<file path="src/rtl/keypad_scanner.sv">
// 4x4 keypad column scanner with two-flop row synchronizer and scan-level debounce.
// Emits the active-low {col,row} code of a single debounced key plus valid/strobe flags.
module keypad_scanner #(
    parameter int SCAN_DIV       = 16,
    parameter int DEBOUNCE_SCANS = 4
) (
    input  logic       clk,
    input  logic       resetn,
    input  logic [3:0] row_in,
    output logic [3:0] col_out,
    output logic [7:0] eightBitButton,
    output logic       validPress,
    output logic       key_strobe
);

    localparam int DW = $clog2(SCAN_DIV);
    localparam int NW = $clog2(DEBOUNCE_SCANS + 1);
    localparam logic [DW-1:0] LP_DWELL_LAST = DW'(SCAN_DIV - 1);
    localparam logic [DW-1:0] LP_DWELL_ONE  = DW'(1);
    localparam logic [NW-1:0] LP_CNT_LAST   = NW'(DEBOUNCE_SCANS - 1);
    localparam logic [NW-1:0] LP_CNT_ONE    = NW'(1);

    localparam logic [1:0] ST_RELEASED   = 2'd0;
    localparam logic [1:0] ST_PRESS_PEND = 2'd1;
    localparam logic [1:0] ST_PRESSED    = 2'd2;
    localparam logic [1:0] ST_REL_PEND   = 2'd3;

    logic [3:0]    r_sync1, r_sync2;
    logic [1:0]    r_col_idx;
    logic [DW-1:0] r_dwell;
    logic [1:0]    r_acc_lows;
    logic [7:0]    r_acc_code;
    logic [1:0]    r_state;
    logic [NW-1:0] r_cnt;
    logic [7:0]    r_cand;
    logic [7:0]    r_button;
    logic          r_valid;
    logic          r_strobe;

    logic          w_sample_en;
    logic          w_scan_done;
    logic [2:0]    w_cur_lows;
    logic [1:0]    w_base_lows;
    logic [2:0]    w_tot_lows;
    logic [7:0]    w_code;
    logic          w_is_key;

    always_comb begin
        case (r_col_idx)
            2'd0:    col_out = 4'b0111;
            2'd1:    col_out = 4'b1011;
            2'd2:    col_out = 4'b1101;
            default: col_out = 4'b1110;
        endcase
    end

    assign w_sample_en = (r_dwell == LP_DWELL_LAST);
    assign w_scan_done = w_sample_en && (r_col_idx == 2'd3);

    // Running low-count saturates at 2: anything past one low is already MULTI.
    always_comb begin
        w_cur_lows = '0;
        for (int unsigned i = 0; i < 4; i++) begin
            if (!r_sync2[i]) w_cur_lows = w_cur_lows + 3'd1;
        end
        w_base_lows = (r_col_idx == 2'd0) ? 2'd0 : r_acc_lows;
        w_tot_lows  = {1'b0, w_base_lows} + w_cur_lows;
        w_code      = (w_cur_lows == 3'd1) ? {col_out, r_sync2} : r_acc_code;
        w_is_key    = (w_tot_lows == 3'd1);
    end

    always_ff @(posedge clk or negedge resetn) begin
        if (!resetn) begin
            r_sync1    <= 4'hF;
            r_sync2    <= 4'hF;
            r_col_idx  <= '0;
            r_dwell    <= '0;
            r_acc_lows <= '0;
            r_acc_code <= '1;
        end else begin
            r_sync1 <= row_in;
            r_sync2 <= r_sync1;
            if (w_sample_en) begin
                r_dwell    <= '0;
                r_col_idx  <= r_col_idx + 2'd1;
                r_acc_lows <= (w_tot_lows > 3'd2) ? 2'd2 : w_tot_lows[1:0];
                r_acc_code <= w_code;
            end else begin
                r_dwell <= r_dwell + LP_DWELL_ONE;
            end
        end
    end

    always_ff @(posedge clk or negedge resetn) begin
        if (!resetn) begin
            r_state  <= ST_RELEASED;
            r_cnt    <= '0;
            r_cand   <= '1;
            r_button <= '1;
            r_valid  <= 1'b0;
            r_strobe <= 1'b0;
        end else begin
            r_strobe <= 1'b0;
            if (w_scan_done) begin
                case (r_state)
                    ST_RELEASED: begin
                        if (w_is_key) begin
                            r_cand <= w_code;
                            if (DEBOUNCE_SCANS == 1) begin
                                r_state  <= ST_PRESSED;
                                r_cnt    <= '0;
                                r_button <= w_code;
                                r_valid  <= 1'b1;
                                r_strobe <= 1'b1;
                            end else begin
                                r_state <= ST_PRESS_PEND;
                                r_cnt   <= LP_CNT_ONE;
                            end
                        end
                    end
                    ST_PRESS_PEND: begin
                        if (w_is_key && (w_code == r_cand)) begin
                            if (r_cnt == LP_CNT_LAST) begin
                                r_state  <= ST_PRESSED;
                                r_cnt    <= '0;
                                r_button <= r_cand;
                                r_valid  <= 1'b1;
                                r_strobe <= 1'b1;
                            end else begin
                                r_cnt <= r_cnt + LP_CNT_ONE;
                            end
                        end else if (w_is_key) begin
                            r_cand <= w_code;
                            r_cnt  <= LP_CNT_ONE;
                        end else begin
                            r_state <= ST_RELEASED;
                            r_cnt   <= '0;
                        end
                    end
                    ST_PRESSED: begin
                        if (w_is_key && (w_code == r_cand)) begin
                            r_cnt <= '0;
                        end else if (DEBOUNCE_SCANS == 1) begin
                            r_state  <= ST_RELEASED;
                            r_cnt    <= '0;
                            r_button <= '1;
                            r_valid  <= 1'b0;
                        end else begin
                            r_state <= ST_REL_PEND;
                            r_cnt   <= LP_CNT_ONE;
                        end
                    end
                    default: begin
                        if (w_is_key && (w_code == r_cand)) begin
                            r_state <= ST_PRESSED;
                            r_cnt   <= '0;
                        end else if (r_cnt == LP_CNT_LAST) begin
                            r_state  <= ST_RELEASED;
                            r_cnt    <= '0;
                            r_button <= '1;
                            r_valid  <= 1'b0;
                        end else begin
                            r_cnt <= r_cnt + LP_CNT_ONE;
                        end
                    end
                endcase
            end
        end
    end

    assign eightBitButton = r_button;
    assign validPress     = r_valid;
    assign key_strobe     = r_strobe;

endmodule

</file>
<file path="config.mk">
export PLATFORM = asap7
export DESIGN_NAME = keypad_scanner
export DESIGN_NICKNAME = d
export VERILOG_FILES = /design/src/rtl/keypad_scanner.sv
export SDC_FILE = /design/constraint.sdc
export NUM_CORES = 1
export LEC_CHECK = 0
export BUFFER_PORTS_ARGS = -buffer_cell BUFx4_ASAP7_75t_R
export CAP_MARGIN = 20
export CORE_MARGIN = 1.2
export CORE_UTILIZATION = 30
export CORNER = BC
export CTS_BUF_LIST = BUFx4_ASAP7_75t_R BUFx8_ASAP7_75t_R
export DETAILED_ROUTE_END_ITERATION = 6
export SLEW_MARGIN = 10
export SYNTH_ARGS = -nofsm -noshare
export SYNTH_HDL_FRONTEND = slang
export SYNTH_SLANG_ARGS = --single-unit
</file>
<file path="constraint.sdc">
# times in ps, capacitances in fF
create_clock -name clk -period 290 [get_ports clk]
set_clock_uncertainty 20 [all_clocks]
set_input_delay 43.5 -clock clk [delete_from_list [all_inputs] [get_ports clk]]
set_output_delay 43.5 -clock clk [all_outputs]
set_load 0.5 [all_outputs]
</file>
==> summary.txt, run 1 <==
Floorplanning
  – Die Height: between 10 and 15 um
  – Die X: approximately 15 um
  – Num ports: 20
  – Initial Util: 30.6%
  – Die ar.: about 220 um^2
  – Row count: 45
  – Core area: approximately 150 um^2

Min path
  – Worst min-delay path class: in -> reg
  – Worst Hold Launch: row_in[1]
  – Hold path depth: 3
  – WHS Endpoint: r_sync1[1]

Detailed routing
  – Initial DRC Count: 48
  – Avg WL per Cell: 1.66 um
  – DRC: 0
  – Total Wirelength: roughly 900 um
  – Drt first pass iters: 3
  – DR vias: between 3000 and 4000
  – Via density: a little over 6
  – Post-route ant nets: 0

Worst setup path
  – Worst reg-to-reg path cell count: 10
  – Worst r2r src: r_sync2[3]
  – Worst Setup End Kind: flop
  – CP peak stage delay: around 48 ps
  – Arr. time, crit path: ~320 ps
  – Crit path buffers/inverters: 2
  – Crit-path most repeated cell: OR4x1
  – CP Launch Type: flop
  – Slowest cell on crit path: DFFASRHQNx1
  – Critical path class: reg -> reg
  – Reg-to-Reg End: r_state[0]
  – Crit path max fanout: 5
  – Critical Path RT: approximately 300 ps
  – Crit-path cells: BUFx6f > XOR2x2 > XNOR2x2 > AND2x2 > OR4x1 > OR4x1 > BUFx3 > OR5x1 > AOI21x1 > AO21x1
  – Reg-to-reg setup timing slack: -16 ps
  – Cell family with most CP delay: simple AND/OR/NAND/NOR gates

Power and ir drop
  – Pleak: ~34 nW
  – PD cells: roughly 7500 mW/mm^2
  – Maximum vdd drop: 2.37 mV

Placed design
  – Post-Place Cells: between 500 and 600
  – Dpl cell area: between 50 and 60 um^2
  – RD Place Congestion: about 0.57
  – Hpwl dp: 698 um
  – Buffers on Ports: 19
  – Pre-CTS setup slack: -12.9 ps

Clock tree
  – Clock Tree Buf Depth: 2
  – H-Tree Depth: 2
  – Clock Latency Late Sink: 45 ps
  – Clock sinks: 47
  – Worst-path clk slew: 21 ps
  – Total CTS buffers: 5
  – TritonCTS clock tree: built
  – Root buffer cell: BUFx4

Timing
  – RSZ-0062 raised after global routing: yes
  – Final setup violating endpoints: 21
  – Fin crit period: around 310 ps
  – Max frequency: ~3.3 GHz
  – Slew Limit Fails: 0
  – Slew headroom: between 60% and 70%
  – Final worst path period share: 105%
  – Least-Margin Pin Slew: 126 ps
  – Final worst slack: -15.9 ps
  – Fin. Hold Viols: 0

Synthesis
  – Number of distinct library cells after synthesis: 40
  – Register area share after synthesis: 39.2%
  – Post-synthesis async set-or-reset flop share: 100%
  – Avg Inst Size Synth: ~0.14 um^2
  – Top FF cell, synth: DFFASRHQNx1
  – Mapped Cells: between 300 and 400
  – #FFs+latches synth: 47
  – Post-Syn Area: around 46 um^2
  – Ys Warns: 1

Cells and area
  – Fraction of layout cells with a size suffix above 1: 39.6%
  – Final instance area: slightly below 60 um^2
  – Nets: 460
  – Post-route non-filler standard cell count: around 550
  – Post-Route Utilization: between 30 and 40%
  – Layout area overhead: 28.8%
  – Fill cells: ~770
  – # diodes: 0

Global route
  – Vias in the first global route: about 3100
  – First-pass GRT wire length: around 1.5 mm
  – Largest net degree at the start of global routing: 48
  – Total GRT Usage: under 10%
  – Grt total ovfl: 0

Status
  – Outcome: finished with violations
  – Failing checks: setup timing

Job
  – Max Cap Violations: 0
==> repair_timing <==
item,CTS,global route
hold endpoints to repair,18,0
cloned,1,1
gates resized for setup,5,8
hold buffers,9,0
endpoints found under the setup margin,21,23
pin swaps,6,7
setup buffers,6,2
==> how the worst max path moves through the flow <==
stage	from	to	slack (ps)	cells after the start
after floorplan	r_sync2[3]	eightBitButton[0]	-19	9
after global placement	r_sync2[2]	eightBitButton[0]	-12	9
after detailed placement	r_sync2[2]	eightBitButton[6]	-13	9
after CTS	r_sync2[3]	eightBitButton[0]	-18	9
after global routing	r_sync2[3]	eightBitButton[2]	-22	9
final	r_sync2[3]	r_state[0]	-16	10
==> cell type report <==
| type | count | area (um^2) | area share [%] |
|---|---|---|---|
| timing repair buffer | 89 | 8.63 | 14.7 |
| inverter | 40 | 1.76 | 3.01 |
| tap | 90 | 2.62 | 4.48 |
| clock inverter | 3 | 0.233 | 0.398 |
| multi-input combinational | 224 | 25.0 | 42.6 |
| sequential | 47 | 17.8 | 30.4 |
| tie | 47 | 2.06 | 3.51 |
| clock buffer | 5 | 0.510 | 0.871 |
==> stage by stage <==
stage | hold WS [ps] | power [mW] | TNS (ps)
final | 4.36 | 0.439 | -254
after global routing | 2.32 | 0.455 | -378
after CTS | 1.85 | 0.442 | -247
after detailed placement | 11.1 | 0.306 | -152
after global placement | 11.0 | 0.305 | -137
after floorplan | -2.29 | 0.272 | -248
==> registers in the layout, summed over array words and instances, names as in the netlist <==
register,flops
key_strobe,1
r_cnt,3
r_sync2,4
eightBitButton,8
r_col_idx,2
validPress,1
r_cand,8
r_acc_lows,2
r_acc_code,8
r_dwell,4
r_state,2
r_sync1,4
==> cells by family (layout without fill, tap and decap cells) <==
family | after synthesis | in the layout | share of synthesized area (%)
AOI/OAI and AO/OA | 82 | 82 | 22.0
xor gates and xnor gates | 10 | 10 | 3.56
adders and majority gates | 1 | 1 | 0.288
buffers and inverters | 61 | 137 | 7.79
DFF | 47 | 47 | 39.2
other | 1 | 47 | 0.0961
and+or+nand+nor | 130 | 131 | 27.1
==> power breakdown <==
group / internal [mW] / switching (mW) / leakage, nW
registers: 0.171 / 0.00644 / 5.12
clock network: 0.0475 / 0.0851 / 0.544
logic: 0.0656 / 0.0637 / 28.1
total: 0.284 / 0.155 / 33.8
==> synth_stat cells, types with 7 or more instances <==
cell type    count  area [um^2]
OR4x1           11         1.12
AOI21x1          7        0.816
OR3x1           20         1.75
NOR2x1          11        0.962
INVx1           40         1.75
NAND2x1         27         2.36
AOI221x1         8         1.63
AO21x1          18         1.57
BUFx2           15         1.09
AND2x2          26         2.27
AND3x1          10        0.875
DFFASRHQNx1     47         17.8
OA21x2          21         2.14
OAI21x1          8        0.933
==> worst reg2reg max path: stages (launching register included) <==
cell	delay, ps
DFFASRHQNx1	48
BUFx6f	19
XOR2x2	25
XNOR2x2	29
AND2x2	16
OR4x1	30
OR4x1	33
BUFx3	17
OR5x1	32
AOI21x1	9
AO21x1	14
==> routing by layer <==
layer	wire length [um]	track usage, %
M7	0	0
M6	0	0
M5	15	1.25
M4	64	1.77
M3	447	10.7
M2	377	12.3
==> placed cells by master (no fill, tap or decap), drive strengths merged, types with 3 or more instances in the layout <==
cell,n
BUF,94
DFFASRHQN,47
TIEHI,47
INV,43
NAND2,29
AND2,26
OA21,21
OR3,21
AO21,18
OR4,12
NOR2,11
AND3,11
OAI21,8
AOI221,8
AOI21,7
OR2,6
AND4,6
XNOR2,5
AO221,5
XOR2,5
NOR3,5
AO32,4
OA211,3
AND5,3
Power figures use the tool's default switching activity.
==> run 2: changes to the inputs <==
--- a/config.mk
+++ b/config.mk
@@ -8,10 +8,11 @@
 export BUFFER_PORTS_ARGS = -buffer_cell BUFx4_ASAP7_75t_R
 export CAP_MARGIN = 20
 export CORE_MARGIN = 1.2
-export CORE_UTILIZATION = 30
+export CORE_UTILIZATION = 56
 export CORNER = BC
 export CTS_BUF_LIST = BUFx4_ASAP7_75t_R BUFx8_ASAP7_75t_R
 export DETAILED_ROUTE_END_ITERATION = 6
+export PLACE_DENSITY = 0.79
 export SLEW_MARGIN = 10
 export SYNTH_ARGS = -nofsm -noshare
 export SYNTH_HDL_FRONTEND = slang
==> summary.txt, run 2 (same netlist as run 1, synthesis figures left out) <==
Status
  – Outcome: finished with violations
  – Failing checks: setup timing

Power and ir drop
  – Maximum vdd drop: 3.33 mV (+41%)
  – Tot Pwr: 0.445 mW (+1.5%)
  – Pleak: 33.2 nW (-1.8%)
  – PD cells: 7700 mW/mm^2 (+2.8%)

Global route
  – Grt total ovfl: 0 (unchanged)
  – Total GRT Usage: 8.07% (+2.7 points)
  – First-pass GRT wire length: 1.43 mm (-4.1%)
  – Largest net degree at the start of global routing: 48 (unchanged)
  – Vias in the first global route: 3087 (-1.4%)

Cells and area
  – Multi-input logic area: 25.4 um^2 (+1.9%)
  – Post-route non-filler standard cell count: 512 (-6.1%)
  – Nets: 453 (-1.5%)
  – Fraction of layout cells with a size suffix above 1: 39.1% (-0.50 points)
  – Layout area overhead: 27.1%
  – Post-Route Utilization: 74.7% (+35 points)
  – Sequential cell area: 17.8 um^2 (unchanged)
  – Most frequent cells in the layout: DFFASRHQNx1 (47), TIEHIx1 (47), INVx1 (40), BUFx3 (40), BUFx4 (25)
  – Fill cells: 395 (-49%)
  – # diodes: 0 (unchanged)

Clock tree
  – Root buffer cell: BUFx4
  – Clock Latency Late Sink: 43 ps (-2 ps)
  – H-Tree Depth: 2 (unchanged)
  – Clock Tree Buf Depth: 2 (unchanged)
  – TritonCTS clock tree: built
  – Total CTS buffers: 5 (unchanged)
  – Worst-path clk slew: 21 ps (about the same)
  – Clock sinks: 47 (unchanged)

Timing
  – Fin. Hold Viols: 0 (unchanged)
  – RSZ-0062 raised after global routing: yes
  – Max frequency: 3.30 GHz (+1.1%)
  – Setup_tns: -192 ps (+62.9 ps)
  – Final worst slack: -12.6 ps (+3.28 ps)
  – Final worst path period share: 104% (-1.1 points)
  – Final setup violating endpoints: 20 (-4.8%)
  – Slew headroom: 65.0% (+4.5 points)
  – Least-Margin Pin Slew: 112 ps (-14.3 ps)
  – Slew Limit Fails: 0 (unchanged)
  – Fin crit period: 303 ps (-3.28 ps)

Floorplanning
  – Core area: 77.4 um^2 (-48%)
  – Die X: 11.4 um (-22%)
  – Die ar.: 130 um^2 (-40%)
  – Num ports: 20 (unchanged)
  – Initial Util: 58.8% (+28 points)
  – Die Height: 11.4 um (-22%)
  – Row count: 32 (-29%)

Worst setup path
  – Crit-path cells: BUFx6f > OR3x1 > AND3x1 > OR4x1 > OR4x1 > OR4x1 > OR4x2 > NAND2x2 > AOI221x1
  – Arr. time, crit path: 319 ps (+2 ps)
  – Critical Path RT: 307 ps (+5 ps)
  – Crit path buffers/inverters: 1 (-1)
  – CP Launch Type: flop
  – Crit path max fanout: 6 (+1)
  – Critical path class: reg -> reg
  – Slowest cell on crit path: DFFASRHQNx1
  – Cell family with most CP delay: simple AND/OR/NAND/NOR gates
  – Worst Setup End Kind: flop
  – Crit-path most repeated cell: OR4x1
  – CP peak stage delay: 52 ps (+4 ps)

Placed design
  – Hpwl dp: 655 um (-6.2%)
  – Post-Place Cells: 486 (-6.2%)
  – RD Place Congestion: 0.547 (-4.7%)
  – Buffers on Ports: 19 (unchanged)

Detailed routing
  – Post-route ant nets: 0 (unchanged)
  – DRC: 0 (unchanged)
  – Drt first pass iters: 4 (+1)
  – Via density: 6.62 (+7.7%)
  – Avg WL per Cell: 1.69 um (+1.4%)
  – Total Wirelength: 863 um (-4.7%)
  – Initial DRC Count: 108 (+130%)
  – DR vias: 3391 (+1.2%)

Job
  – Max Cap Violations: 0 (unchanged)

Min path
  – Worst min-delay path class: in -> reg
## run 2: area by class of cell
type | count | area share, %
Sequential cell | 47 | 30.8
Clock inverter | 2 | 0.252
Multi-Input combinational cell | 224 | 44.0
Timing Repair Buffer | 82 | 14.1
Inverter | 40 | 3.03
Clock buffer | 6 | 1.06
Tie cell | 47 | 3.56
Tap cell | 64 | 3.23
## run 2: final timing paths
| kind | from | endpoint | slack, ps | cells past startpoint |
|---|---|---|---|---|
| setup / recovery | r_sync2[3] | eightBitButton[0] | -13 | 9 |
| hold / removal | row_in[0] | r_sync1[0] | 6 | 3 |
| setup reg to reg | r_sync2[3] | eightBitButton[0] | -13 | 9 |
| hold reg to reg | r_sync1[3] | r_sync2[3] | 11 | 1 |
| max in group asynchronous | resetn | r_sync2[0] | 185 | 2 |
| min in group asynchronous | resetn | key_strobe | 6 | 2 |
## run 2: metrics by stage
| step | setup WS (ps) | cell area [um^2] | hold WS, ps |
|---|---|---|---|
| 5_1_grt | -18.1 | 57.8 | 4.85 |
| 6_report | -12.6 | 57.8 | 5.96 |
| 2_1_floorplan | -19.4 | 48.0 | -2.29 |
| 3_5_place_dp | -18.9 | 54.6 | 11.2 |
| 4_1_cts | -17.1 | 56.5 | 5.27 |
| 3_3_place_gp | -14.6 | 54.6 | 10.9 |
## run 2: layer usage
metal	wire length, um	global-route usage (%)
M2	330	18.6
M3	450	17.1
M4	72	1.94
M5	9	1.27
M6	0	0
M7	0	0
## run 2: what timing repair did
item                       CTS  global route
cloned                       1             0
resized for setup            4            15
setup buffers                3             5
pin swaps                    7            21
setup endpoints to repair   22            23
hold endpoints to repair    15             0
hold buffers                 9             0
## run 2: worst reg2reg max path, delay by kind of cell, from the launching register on
kind / cells / stage delay (ps)
compound gates: 1 / 17
buf+inv: 1 / 22
flops: 1 / 52
simple gates: 7 / 185
## run 2: power by group
group	switching [mW]	internal, mW
logic	0.0663	0.0695
clock network	0.0793	0.0534
registers	0.00629	0.171
total	0.152	0.294
